File: config.mk
export PLATFORM = ihp-sg13g2
export DESIGN_NAME = arb_mux
export DESIGN_NICKNAME = d
export VERILOG_FILES = /design/src/rtl/arb_mux_pkg.sv /design/src/rtl/arb_mux_rr_pick.sv /design/src/rtl/arb_mux.sv
export SDC_FILE = /design/constraint.sdc
export NUM_CORES = 1
export LEC_CHECK = 0
export ABC_CLOCK_PERIOD_IN_PS = 1500
export BUFFER_PORTS_ARGS = -buffer_cell sg13g2_buf_4
export CAP_MARGIN = 20
export CORE_UTILIZATION = 46
export CTS_BUF_LIST = sg13g2_buf_16
export CTS_CLUSTER_DIAMETER = 80
export DETAILED_ROUTE_END_ITERATION = 10
export PLACE_DENSITY = 0.82
export REMOVE_ABC_BUFFERS = 1
export SLEW_MARGIN = 20
export SYNTH_ARGS = -nofsm -noshare
export SYNTH_HDL_FRONTEND = slang
export SYNTH_SLANG_ARGS = --single-unit
File: constraint.sdc
create_clock -name clk -period 1.5 [get_ports clk]
set_input_delay 0.225 -clock clk [delete_from_list [all_inputs] [get_ports clk]]
set_output_delay 0.225 -clock clk [all_outputs]
set_load 0.01 [all_outputs]
File: src/rtl/arb_mux_pkg.sv
// Shared constants and helpers for the arbitrated W-bit channel mux.
package arb_mux_pkg;

    localparam logic MODE_FIXED = 1'b0;
    localparam logic MODE_RR    = 1'b1;

    // Ceiling log2 for elaboration-time width derivation (clog2(1) = 0).
    function automatic int clog2(input int v);
        int r;
        r = 0;
        while ((1 << r) < v) r++;
        return r;
    endfunction

endpackage

File: src/rtl/arb_mux_rr_pick.sv
// Rotating priority encoder: first asserted request at or after base wins.
module rr_pick #(
    parameter int N    = 4,
    parameter int SELW = 2
) (
    input  logic [N-1:0]    req,
    input  logic [SELW-1:0] base,
    output logic            gnt_valid,
    output logic [SELW-1:0] gnt
);

    int   idx;
    logic found;

    // Scan base, base+1, ... wrapping mod N. base < 2^SELW < 2N, so
    // base+k stays below 3N and two conditional subtractions bring it in range.
    always_comb begin
        gnt_valid = |req;
        gnt       = '0;
        found     = 1'b0;
        idx       = 0;
        for (int k = 0; k < N; k++) begin
            idx = int'(base) + k;
            if (idx >= N) idx = idx - N;
            if (idx >= N) idx = idx - N;
            if (!found && req[idx]) begin
                found = 1'b1;
                gnt   = SELW'(idx);
            end
        end
    end

endmodule

File: src/rtl/arb_mux.sv
// N-input, W-bit mux with per-channel valid/ready, fixed or round-robin
// selection, and a single registered output stage.
module arb_mux
    import arb_mux_pkg::*;
#(
    parameter  int W    = 32,
    parameter  int N    = 4,
    localparam int SELW = (N > 1) ? clog2(N) : 1
) (
    input  logic             clk,
    input  logic             rst,
    input  logic [N*W-1:0]   in,
    input  logic [N-1:0]     in_valid,
    output logic [N-1:0]     in_ready,
    input  logic [SELW-1:0]  sel,
    input  logic             mode,
    output logic [W-1:0]     out,
    output logic [SELW-1:0]  out_ch,
    output logic             out_valid,
    input  logic             out_ready
);

    localparam int              NP   = 1 << SELW;
    localparam logic [SELW:0]   NLIM = (SELW+1)'(N);

    logic            can_load;
    logic            grant_valid;
    logic [SELW-1:0] grant;
    logic            fix_valid;
    logic            rr_valid;
    logic [SELW-1:0] rr_gnt;
    logic [SELW-1:0] ptr;
    logic [SELW-1:0] ptr_nxt;
    logic [NP-1:0]   vpad;
    logic [W-1:0]    gdata;
    logic            xfer;

    // The slot is free when empty or being drained this cycle.
    assign can_load = !out_valid || out_ready;

    rr_pick #(.N(N), .SELW(SELW)) u_pick (
        .req       (in_valid),
        .base      (ptr),
        .gnt_valid (rr_valid),
        .gnt       (rr_gnt)
    );

    // Grant select; in_valid is zero-padded so an out-of-range sel never
    // indexes past the vector and simply yields no grant.
    always_comb begin
        vpad          = '0;
        vpad[N-1:0]   = in_valid;
        fix_valid     = ({1'b0, sel} < NLIM) && vpad[sel];
        if (mode == MODE_RR) begin
            grant_valid = rr_valid;
            grant       = rr_gnt;
        end else begin
            grant_valid = fix_valid;
            grant       = sel;
        end
    end

    // One-hot ready to the granted channel and data mux for the winner.
    always_comb begin
        in_ready = '0;
        gdata    = '0;
        for (int i = 0; i < N; i++) begin
            in_ready[i] = !rst && can_load && grant_valid && (grant == SELW'(i));
            if (grant == SELW'(i)) gdata = in[i*W +: W];
        end
    end

    assign xfer    = |(in_valid & in_ready);
    assign ptr_nxt = (grant == SELW'(N-1)) ? '0 : grant + 1'b1;

    // Output stage and round-robin pointer; a load overrides a drain.
    always_ff @(posedge clk) begin
        if (rst) begin
            out       <= '0;
            out_ch    <= '0;
            out_valid <= 1'b0;
            ptr       <= '0;
        end else if (xfer) begin
            out       <= gdata;
            out_ch    <= grant;
            out_valid <= 1'b1;
            if (mode == MODE_RR) ptr <= ptr_nxt;
        end else if (out_ready) begin
            out_valid <= 1'b0;
        end
    end

endmodule
==> results of run 1 <==
[final cells by class]
cell class | count | area (µm²)
Timing Repair Buffer | 202 | 2880
Multi-Input combinational cell | 145 | 2610
Fill cell | 388 | 1920
Sequential cell | 37 | 1810
Clock buffer | 9 | 408
Tie cell | 37 | 269
Inverter | 8 | 43.5
Clock inverter | 3 | 16.3
[cell families (layout without fill, tap and decap cells)]
kind of cell | Yosys count | in the layout | share of synthesized area
flops | 37 | 37 | 0.381
mux | 64 | 64 | 0.378
compound gates | 19 | 19 | 0.0416
other cells | 1 | 37 | 0.00153
xor+xnor | 1 | 1 | 0.00305
simple gates | 61 | 61 | 0.121
buf+inv | 25 | 222 | 0.0740
[registers in the layout, indices dropped and copies added, names as in the netlist]
register   cells
out_valid      1
out_ch         2
ptr            2
out           32
[per-stage QoR]
stage | area (µm²) | hold slack, ns | util | instances
CTS | 8000 | 0.242 | 0.804 | 439
finish | 8040 | 0.248 | 0.807 | 441
global placement | 7580 | 0.290 | 0.761 | 427
floorplan | 4710 | 0.278 | - | 227
global route | 8040 | 0.259 | 0.807 | 441
detailed placement | 7580 | 0.298 | 0.761 | 427
[per-layer routing]
| layer | wire length, µm | GRT usage | share of wire |
|---|---|---|---|
| Metal2 | 7260 | 0.253 | 0.55 |
| Metal3 | 5730 | 0.143 | 0.43 |
| Metal5 | 0 | 0 | 0 |
| Metal4 | 240 | 0 | 0.018 |
[worst paths after layout]
kind | from | to | cells past startpoint
worst max register to register | ptr[1] | out[15] | 7
worst min-delay path | rst | out_valid | 2
worst min register to register | out_ch[1] | out_ch[1] | 2
worst max-delay path | ptr[1] | in_ready[0] | 8
[layout by cell type, fill, tap and decap left out, types with 2 or more instances in the layout]
cell type / instances
sg13g2_nor2_1: 3
sg13g2_a21oi_2: 2
sg13g2_and3_1: 2
sg13g2_mux2_1: 32
sg13g2_inv_1: 11
sg13g2_nor2b_1: 36
sg13g2_tiehi: 37
sg13g2_buf_16: 9
sg13g2_a221oi_1: 2
sg13g2_a21oi_1: 6
sg13g2_buf_8: 6
sg13g2_buf_2: 5
sg13g2_mux4_1: 32
sg13g2_nand2b_1: 3
sg13g2_o21ai_1: 8
sg13g2_nor3_2: 2
sg13g2_nor2_2: 2
sg13g2_dfrbpq_1: 36
sg13g2_buf_4: 180
sg13g2_buf_1: 11
sg13g2_nand2_1: 4
[where the power goes]
part           switching, µW  total (µW)  internal, µW
combinational            298         938           640
clock                    333        1210           876
sequential              44.6        1550          1510
[what timing repair did]
action                                  4_1_cts  5_1_grt
endpoints found under the setup margin        2        2
setup buffers                                 0        2
gates resized for setup                       2        3
pin swaps                                     0        1
==> impl_summary.md, run 1 <==
Pwr
Across the VDD grid, the largest voltage drop is 13100 µV. Overall power consumption after layout is estimated at 3700 µW. Summed over all cells, the static leakage comes to 0.208 µW. The power per cell area is 460 nW/µm².

Synthesis
The most used flip-flop cell after synthesis is sg13g2_dfrbpq_1. Sorting the synthesized cells by area gives the leading types as sg13g2_dfrbpq_1, sg13g2_mux4_1, sg13g2_mux2_1, sg13g2_nor2b_1, sg13g2_buf_8. Of the synthesized area, sequential elements account for 0.381. Sorting the synthesized cells by how often they occur yields sg13g2_dfrbpq_1, sg13g2_nor2b_1, sg13g2_mux2_1, sg13g2_mux4_1. The library cell with the largest summed area after synthesis is sg13g2_dfrbpq_1. In this run the cell area of the synthesized design comes to 4760 µm².

The synthesized design contains 37 register bits. The most numerous cell in the Yosys netlist is sg13g2_dfrbpq_1. For this run, the number of Yosys warnings is 1. The number of instances in the synthesized netlist is 208. The distinct cell type count after synthesis is 30. The fraction of synthesized cell area taken by the top area cell type is 0.381. The average cell area after synthesis is 22.9 µm².

Clock tree
The maximum number of buffers from clock root to sink is 2. Clock tree synthesis selected as its root buffer the cell sg13g2_buf_16. The deepest level of the CTS H-tree is 3.

The clock insertion delay at the later pin of the skew report is 0.16 ns. TritonCTS built the clock tree. The count of hold buffers inserted by post-cts repair is 0. Clock tree synthesis found a total of 37 sinks. The clock slew seen by the registers of the worst setup and hold paths is around 0.02 ns.

The total CTS buffers is 9.

Timing
Setup slack on the critical path of the routed design comes to ~0.051 ns. The number of max-fanout violations in the final report is 0. The time the final worst path needs with I/O delays and setup is 1.45 ns. Setup violations remaining at the end of the flow were counted as 0. The worst-margin pin slew is 0.186 ns.

Headroom to the max-slew limit came out at 0.926. The share of the clock period used by the worst path after layout is 0.966. The number of pins exceeding their max-slew limit in the final report came to 0. The final sum of negative setup slack is 0 ns. On the final layout, the worst clock skew is 0.00169 ns. Static timing analysis puts the maximum clock frequency at 0.690 GHz.

The final hold violation count is 0.

Worst setup path
Traced cell by cell, the critical path runs through buf_1 -> nand2_1 -> a21oi_2 -> nor4_2 -> or2_2 -> buf_8 -> nor3_2 -> buf_4. The slowest stage of the critical path is the sg13g2_dfrbpq_2 cell. The buffers plus inverters on the worst setup path is 3.

In this run the register-to-register setup slack is 0.13 ns. The required time of the worst setup path is 1.27 ns. The worst setup path is launched from a flop. Grouping stages by cell kind, the critical path spends the most delay in simple AND/OR/NAND/NOR gates. On the worst path, the slowest cell contributes a delay of 0.21 ns.

The highest fanout seen on the critical path is 6. The endpoint arrival time on the critical path is 1.22 ns. The kind of end point of the critical path is a primary output. The setup path with the least slack is of type flop to primary output.

GRT
The initial antenna violation count is 0. The all-layer global routing usage is 0.0959. The number of global-route vias before repair came to 2526. The first-pass GRT wire length is 18.9 mm.

The maximum number of pins on one net before global-route repair is 9. The sum of overflow across all layers after global routing is 0.

Floorplanning
The initial utilization of the core area, before any placement, comes to 0.478. The region available for standard cell placement spans 9950 µm². The die is 137 µm tall. The count of inserted tapcells is 0.

The top-level port count is between 150 and 200. The overall die width is 137 µm. The area enclosed by the die boundary is 18700 µm². Row generation in the floorplan step produced 26 rows.

Placement
The detailed placement HPWL is 11.6 mm. At the end of routability-driven placement, the weighted congestion stood at 0.596. The number of I/O port buffers is 176. Timing analysis after detailed placement gives a worst setup slack of -0.0194 ns.

Drt
In the routed design, unresolved DRC markers number 0. After detailed routing, the average wire length per cell comes to 30.0 µm. Once detail routing completed, the nets flagged for antenna violations numbered 0. The routed design has approximately 13 mm of wire. Dividing the detail-routed via count by the number of cells gives between 5 and 6. In this run, the number of DRC markers left after iteration 0 of detailed routing was 161.

The pre-antenna-repair detailed-routing pass consisted of 4 iterations. Detailed routing inserted a total of 2287 vias.

Status
The flow ran to the end, and the final reports show no timing, DRC or antenna violations.

Cells and area
The area growth from synthesis to layout is 68.9%. At the end of the flow, the number of nets in the layout was 578. The antenna diode count is 0. In the final layout, the share of cells above drive strength 1 is 0.481.

Worst hold path
The worst hold-check path type is input port to flop.

Flow run
Across the run, the number of max-cap violations was 0.
Note: power is estimated with default switching activity, not from simulation.
==> run 2, diff against run 1 <==
Settings changed: SYNTH_HIERARCHICAL set to 1.
==> impl_summary.md, run 2 <==
Timing
The final hold violation count is 0 (unchanged). The final number of setup-violating endpoints was 33 (+33). The maximum operating frequency is 0.630 GHz (-8.7%). The time the final worst path needs with I/O delays and setup came to 1.59 ns (+0.139 ns).

The number of pins exceeding their max-slew limit in the final report is 0 (unchanged). The max-slew headroom at the worst pin was 0.927 (+0.00159). Setup repair after global routing could not meet its margin everywhere. The share of the clock period used by the worst path after layout is 1.06 (+0.0923).

The slack of the critical path came to -0.0880 ns (-0.139 ns). The clock skew after layout is 0.00423 ns (+0.00255 ns). The worst-margin pin slew was 0.182 ns (-0.00400 ns). The number of max-fanout violations in the final report is 0 (unchanged). The worst hold margin is 0.299 ns (+0.0507 ns).

Synthesis
The mux share of post-synthesis cell area is 0.410 (+0.0321). The xor and xnor area share after synthesis came to 0.00306 (+0.00000936). The yosys synthesis warning count came to 4 (+3). The synthesized design spends more area on one cell type than any other, namely sg13g2_dfrbpq_1.

The proportion of synthesized chip area in sequential cells is 0.382 (+0.00117). After synthesis, the largest family of logic cells by area is multiplexers. The flip-flop and latch count after synthesis is 37 (unchanged). The most numerous cell in the Yosys netlist is sg13g2_nor2b_1. After synthesis, the cell types taking the most area are sg13g2_dfrbpq_1, sg13g2_mux4_1, sg13g2_mux2_1, sg13g2_nor2b_1, sg13g2_buf_16. The netlist area before placement was 4740 µm² (-0.31%).

The dominant register cell in the synthesized netlist is sg13g2_dfrbpq_1. The fraction of the mapped netlist area in compound gates is 0.0268 (-0.0148). The number of instances in the synthesized netlist came to 203 (-2.4%). The commonest cells after synthesis are sg13g2_nor2b_1, sg13g2_mux2_1, sg13g2_dfrbpq_1. The distinct cell type count after synthesis is 24 (-20%). The fraction of synthesized cell area taken by the top area cell type is 0.382 (+0.00117).

The fraction of the mapped netlist area in simple logic gates was 0.114 (-0.00613). The average cell area after synthesis is 23.4 µm² (+2.2%).

Status
The checks that failed: negative setup slack. The flow ran to the end, but the final reports show violations.

Pwr
The clock share of power is 0.329 (+0.002). The switching share of power is 0.179 (-0.00377). The total chip power came to 3660 µW (-1.0%). The part of the total power dissipated in combinational logic came to 0.255 (about the same).

The internal power component is 3010 µW (-0.54%). The switching power total is 655 µW (-3.0%). The power per cell area came to 436 nW/µm² (-5.3%). The power share of the sequential group is 0.416 (-0.004). The worst IR drop on VDD is 4320 µV (-67%). The reported leakage power is 0.191 µW (-8.1%).

Drt
The total number of vias came to 2342 (+2.4%). The post-detailed-routing wire length is 13.8 mm (+4.1%). The DRC violation total after the first TritonRoute iteration is 131 (-19%). The number of detailed-route iterations in the first pass is 4 (unchanged). The post-detailed-route via-to-cell ratio is 5.10 (-1.6%). The final antenna-violating net count came to 0 (unchanged).

The routed wirelength normalized by instance count is 30.0 µm (about the same). The post-detailed-route DRC marker count is 0 (unchanged).

Worst setup path
The largest delay contributor family on the critical path is multiplexers. The highest fanout seen on the critical path was 8 (+2). The worst reg-to-reg setup slack is -0.09 ns (-0.22 ns). The worst setup path category is flop to flop.

The endpoint arrival time on the critical path is 1.63 ns (+0.41 ns). Walking the worst path, the cells encountered are buf_2 -> nand2b_1 -> a21oi_1 -> a221oi_1 -> mux2_2 -> mux2_1 -> a22oi_1 -> nand2b_1 -> buf_8 -> buf_8 -> mux2_1. The cell count along the critical path came to 11 (+3). STA classifies the critical path endpoint as a flop. The required time of the worst setup path came to 1.54 ns (+0.27 ns). The cell with the largest stage delay on the worst path is sg13g2_dfrbpq_2. The worst setup path is launched from a flop. The count of cells along the worst register-to-register path is 11 (+4). The buffers plus inverters on the worst setup path came to 3 (unchanged).

The largest stage delay on the critical path came to 0.20 ns (about the same).

Clock tree
The total clock sinks is 37 (unchanged). The clock slew seen by the registers of the worst setup and hold paths came to 0.02 ns (about the same). The count of hold buffers inserted by post-cts repair is 0 (unchanged). The clock insertion delay at the later pin of the skew report was 0.16 ns (about the same). The deepest level of the CTS H-tree is 3 (unchanged).

The maximum number of buffers from clock root to sink was 2 (unchanged). The clock tree from TritonCTS is done. The cell sitting at the root of the clock tree is a sg13g2_buf_16. The total CTS buffers is 9 (unchanged).

Cells and area
The final core area utilization came to 0.844 (+0.0368). The register cell area after layout is 1810 µm² (unchanged). The post-layout net count is 596 (+3.1%). In the layout the commonest cells are sg13g2_buf_4, sg13g2_nor2b_1, sg13g2_mux2_1, sg13g2_tiehi, sg13g2_dfrbpq_1. The number of flip-flops under the largest register name is 32 (unchanged). The fill cell total of the finished layout is 367 (-5.4%). Relative to the synthesized area, the layout overhead comes to 77.2%.

The antenna diode count is 0 (unchanged). The register containing the most flip-flops in the final layout is out. The ratio of cells with drive above 1 in the final layout is 0.471 (-0.0101). The area of combinational cells with multiple inputs is 2660 µm² (+1.9%).

In the final layout, the registers with the most flip-flops are out (32), out_ch (2), ptr (2). The post-route standard cell area excluding fillers is 8400 µm² (+4.6%). The library cell used most frequently in the layout, excluding fill and tap cells, is sg13g2_buf_4.

Placement
The number of I/O port buffers is 176 (unchanged). The placed standard-cell area came to 7870 µm² (+3.9%). The routability congestion estimate is 0.592 (-0.65%). The minimum setup slack after placement is -0.143 ns (-0.124 ns). The detailed placement HPWL is 11.6 mm (-0.24%).

Floorplanning
The area enclosed by the die boundary is 18600 µm² (-0.23%). The placeable core region is 9950 µm² (unchanged). The count of inserted tapcells is 0 (unchanged). The initial cell density of the core is 0.476 (-0.00146).

The overall die width is 137 µm (-0.11%). The top-level port count is 177 (unchanged). The number of core rows came to 26 (unchanged). The vertical die dimension is 137 µm (-0.11%).

GRT
The maximum number of pins on one net before global-route repair was 9 (unchanged). The initial antenna violation count came to 0 (unchanged). The first-pass GRT wire length is 20.4 mm (+7.7%). The all-layer global routing usage is 0.102 (+0.00650).

The number of global-route vias before repair is 2709 (+7.2%). The sum of overflow across all layers after global routing is 0 (unchanged).

Flow run
The max-cap violation count was 0 (unchanged).

Worst hold path
The number of cells on the worst hold path is 3 (+1). The worst hold-check path type is input port to flop.
[run 2: cell count changes in the layout (fill, tap and decap cells not counted), moves of 3 or more]
cell            previous run  this run
sg13g2_nor2b_1            36        39
sg13g2_inv_1              11         7
sg13g2_o21ai_1             8         2
sg13g2_buf_16              9        12
sg13g2_buf_1              11        26
sg13g2_a21oi_1             6         3
sg13g2_buf_4             180       177
sg13g2_mux2_1             32        39
sg13g2_buf_8               6        11
[run 2: what timing repair did]
item                                    4_1_cts  5_1_grt
resized for setup                             6        9
endpoints found under the setup margin       36       41
pin swaps                                     3        2
setup buffers                                 4        2
cloned                                        0        0
[run 2: layout make-up]
type / count / area share
Sequential cell: 37 / 0.216
Multi-Input combinational cell: 145 / 0.316
Clock inverter: 3 / 0.00194
Inverter: 4 / 0.00259
Timing Repair Buffer: 224 / 0.383
Clock buffer: 9 / 0.0486
Tie cell: 37 / 0.0320
[run 2: power by group through the flow]
| stage | clock (µW) | sequential (µW) | combinational, µW |
|---|---|---|---|
| after floorplan | 0 | 1540 | 420 |
| after global placement | 0 | 1530 | 896 |
| after detailed placement | 0 | 1530 | 913 |
| after CTS | 1220 | 1520 | 925 |
| after global routing | 1260 | 1530 | 996 |
| final | 1210 | 1520 | 935 |
[run 2: worst paths after layout]
kind                                 from         to
worst max-delay path               ptr[1]    out[26]
worst min-delay path            out_ready  out_valid
worst max register to register     ptr[1]    out[26]
worst min register to register     ptr[0]     ptr[0]
[run 2: worst min-delay path: cells and delay by family]
family	cells	cell delay, ns
AND/OR/NAND/NOR	1	0.08
buffers and inverters	1	0.06
AO/OA/AOI/OAI	1	0.06
[run 2: kinds of logic (layout without fill, tap and decap cells)]
| group | count (synthesis) | after routing |
|---|---|---|
| simple gates | 60 | 60 |
| compound gates | 12 | 12 |
| other cells | 1 | 37 |
| buf+inv | 20 | 240 |
| xor+xnor | 1 | 1 |
| mux | 72 | 72 |
| flops | 37 | 37 |
[run 2: per-layer routing]
| metal | track usage | wire, µm |
|---|---|---|
| Metal2 | 0.268 | 7860 |
| Metal5 | 0 | 0 |
| Metal3 | 0.154 | 5810 |
| Metal4 | 0 | 116 |
[run 2: through the flow]
stage	TNS (ns)	cells
after global routing	-5.64	459
after floorplan	-43.09	223
final	-2.51	459
after detailed placement	-3.85	441
after CTS	-1.08	457
after global placement	-2.38	441
==> run 3, diff against run 2 <==
Settings changed: GPL_TIMING_DRIVEN set to 0, REMOVE_ABC_BUFFERS 1 to not set.
==> impl_summary.md, run 3 (synthesis gave the netlist of run 2 again) <==
Cells and area
The final core area utilization is 0.868 (+0.0239). The post-layout net count is 591 (-0.84%). The largest registers in the layout are out (32), out_ch (2), ptr (2).

Relative to the synthesized area, the layout overhead comes to 82.2%. The register cell area after layout is 1810 µm² (unchanged). The ratio of cells with drive above 1 in the final layout came to 0.478 (+0.00758).

The number of flip-flops under the largest register name came to 32 (unchanged). The register with the most flip-flops in the final layout is out. In the layout the commonest cells are sg13g2_buf_4, sg13g2_mux2_1, sg13g2_nor2b_1, sg13g2_tiehi, sg13g2_dfrbpq_1. The fill cell total of the finished layout is 326 (-11%). The most frequent standard cell in the layout excluding fill and tap cells is sg13g2_buf_4. The area of combinational cells with multiple inputs is 2670 µm² (+0.34%). The antenna diode count is 0 (unchanged).

Floorplanning
The top-level port count was 177 (unchanged). The initial cell density of the core is 0.476 (unchanged). The number of core rows came to 26 (unchanged). The vertical die dimension is 137 µm (unchanged).

The count of inserted tapcells came to 0 (unchanged). The placeable core region is 9950 µm² (unchanged). The overall die width was 137 µm (unchanged). The area enclosed by the die boundary is 18600 µm² (unchanged).

Drt
The routed wirelength normalized by instance count is 32.4 µm (+8.0%). The post-detailed-route via-to-cell ratio is 5.26 (+3.1%). The number of detailed-route iterations in the first pass is 4 (unchanged).

The post-detailed-routing wire length is 14.9 mm (+7.8%). The DRC violation total after the first TritonRoute iteration is 128 (-2.3%). The total number of vias came to 2410 (+2.9%).

The final antenna-violating net count is 0 (unchanged). The post-detailed-route DRC marker count was 0 (unchanged).

GRT
The number of global-route vias before repair was 2757 (+1.8%). The initial antenna violation count is 0 (unchanged). The sum of overflow across all layers after global routing is 0 (unchanged).

The all-layer global routing usage came to 0.109 (+0.00698). The maximum number of pins on one net before global-route repair is 9 (unchanged). The first-pass GRT wire length is 21.2 mm (+4.3%).

Worst setup path
The largest stage delay on the critical path is 0.20 ns (about the same). Among all stages on the critical path, the largest delay is contributed by sg13g2_dfrbpq_2. The endpoint arrival time on the critical path is 1.69 ns (+0.06 ns). The worst setup path category is flop to flop. The worst setup path is launched from a flop. The highest fanout seen on the critical path is 8 (unchanged). The critical path goes through mux2_1 -> a221oi_1 -> mux2_2 -> mux2_1 -> a22oi_1 -> nand2b_2 -> buf_8 -> buf_16 -> buf_16 -> mux2_1.

The required time of the worst setup path is 1.53 ns (about the same). The kind of end point of the critical path is a flop. The buffers plus inverters on the worst setup path came to 3 (unchanged). The largest delay contributor family on the critical path is multiplexers. The cell with the most instances on the worst path is sg13g2_mux2_1.

Timing
The number of max-fanout violations in the final report came to 0 (unchanged). The max-slew headroom at the worst pin is 0.919 (-0.00787). The slack of the critical path is -0.158 ns (-0.0702 ns).

The clock skew after layout was 0.00366 ns (-0.000570 ns). The final hold violation count is 0 (unchanged). The number of pins exceeding their max-slew limit in the final report was 0 (unchanged). The maximum operating frequency was 0.603 GHz (-4.2%).

The worst-margin pin slew was 0.202 ns (+0.0197 ns). The share of the clock period used by the worst path after layout came to 1.11 (+0.0468). Setup repair after global routing could not meet its margin everywhere. The final number of setup-violating endpoints came to 39 (+18%). The time the final worst path needs with I/O delays and setup is 1.66 ns (+0.0702 ns).

Pwr
The power per cell area was 437 nW/µm² (+0.15%). The worst IR drop on VDD was 6090 µV (+41%). The reported leakage power is 0.189 µW (-1.0%).

Clock tree
The deepest level of the CTS H-tree is 3 (unchanged). The count of hold buffers inserted by post-cts repair is 0 (unchanged). The total clock sinks is 37 (unchanged). The root buffer cell chosen for the clock tree is sg13g2_buf_16. The clock insertion delay at the later pin of the skew report is 0.16 ns (about the same). TritonCTS built the clock tree.

The clock slew seen by the registers of the worst setup and hold paths came to 0.02 ns (about the same). The maximum number of buffers from clock root to sink came to 2 (unchanged). The total CTS buffers is 9 (unchanged).

Status
The run finished, with violations left. The final reports fail on negative setup slack.

Worst hold path
The worst hold path belongs to the class input port to flop.

Placement
The routability congestion estimate is 0.602 (+1.7%). The number of I/O port buffers came to 176 (unchanged). The minimum setup slack after placement is -0.863 ns (-0.720 ns). The detailed placement HPWL is 11.9 mm (+2.9%).

Flow run
The max-cap violation count is 0 (unchanged).
-- run 3: cell count changes in the layout (fill, tap and decap cells not counted), moves of 3 or more --
cell           delta
sg13g2_buf_2      -3
sg13g2_buf_8      -3
sg13g2_buf_16     +8
sg13g2_inv_1      +4
sg13g2_buf_1      -6
-- run 3: layout make-up --
type	count	share of cell area
Tie cell	37	0.0311
Inverter	4	0.00252
Buffer	15	0.0365
Multi-Input combinational cell	145	0.308
Timing Repair Buffer	204	0.360
Clock inverter	7	0.00441
Sequential cell	37	0.210
Clock buffer	9	0.0472
-- run 3: repair_timing --
item	in CTS	in global routing
cloned	0	0
pin swaps	5	2
setup buffers	8	6
endpoints found under the setup margin	39	41
resized for setup	47	11
-- run 3: routing by layer --
metal | vias up | track usage | routed length (µm)
Metal1 | 1290 | - | -
Metal2 | 1074 | 0.263 | 7450
Metal3 | 46 | 0.183 | 7030
Metal4 | 0 | 0 | 371
Metal5 | - | 0 | 0
-- run 3: worst paths after layout --
kind | to | slack, ns | cells past startpoint | from
worst min register to register | ptr[0] | 0.32 | 2 | ptr[0]
worst max-delay path | out[30] | -0.16 | 10 | ptr[1]
worst min-delay path | out_valid | 0.32 | 3 | out_ready
worst max register to register | out[30] | -0.16 | 10 | ptr[1]
-- run 3: through the flow --
step	TNS, ns	hold slack [ns]	std cells	power, µW	area (µm²)
after floorplan	-2.01	0.280	239	1990	5010
after global placement	-10.14	0.305	415	2380	7560
after detailed placement	-24.25	0.307	429	2410	7660
after CTS	-5.26	0.280	453	3760	8550
after global routing	-7.72	0.309	458	3890	8640
final	-4.76	0.315	458	3770	8640
-- run 3: worst reg2reg max path: stages (launching register included) --
cell and delay, ns:
sg13g2_dfrbpq_2 0.20, sg13g2_mux2_1 0.16, sg13g2_a221oi_1 0.18, sg13g2_mux2_2 0.18, sg13g2_mux2_1 0.17, sg13g2_a22oi_1 0.11, sg13g2_nand2b_2 0.13, sg13g2_buf_8 0.09
sg13g2_buf_16 0.08, sg13g2_buf_16 0.07, sg13g2_mux2_1 0.16
-- run 3: power by group --
part / switching (µW) / internal (µW)
registers: 36.9 / 1480
logic: 307 / 697
clock network: 364 / 885
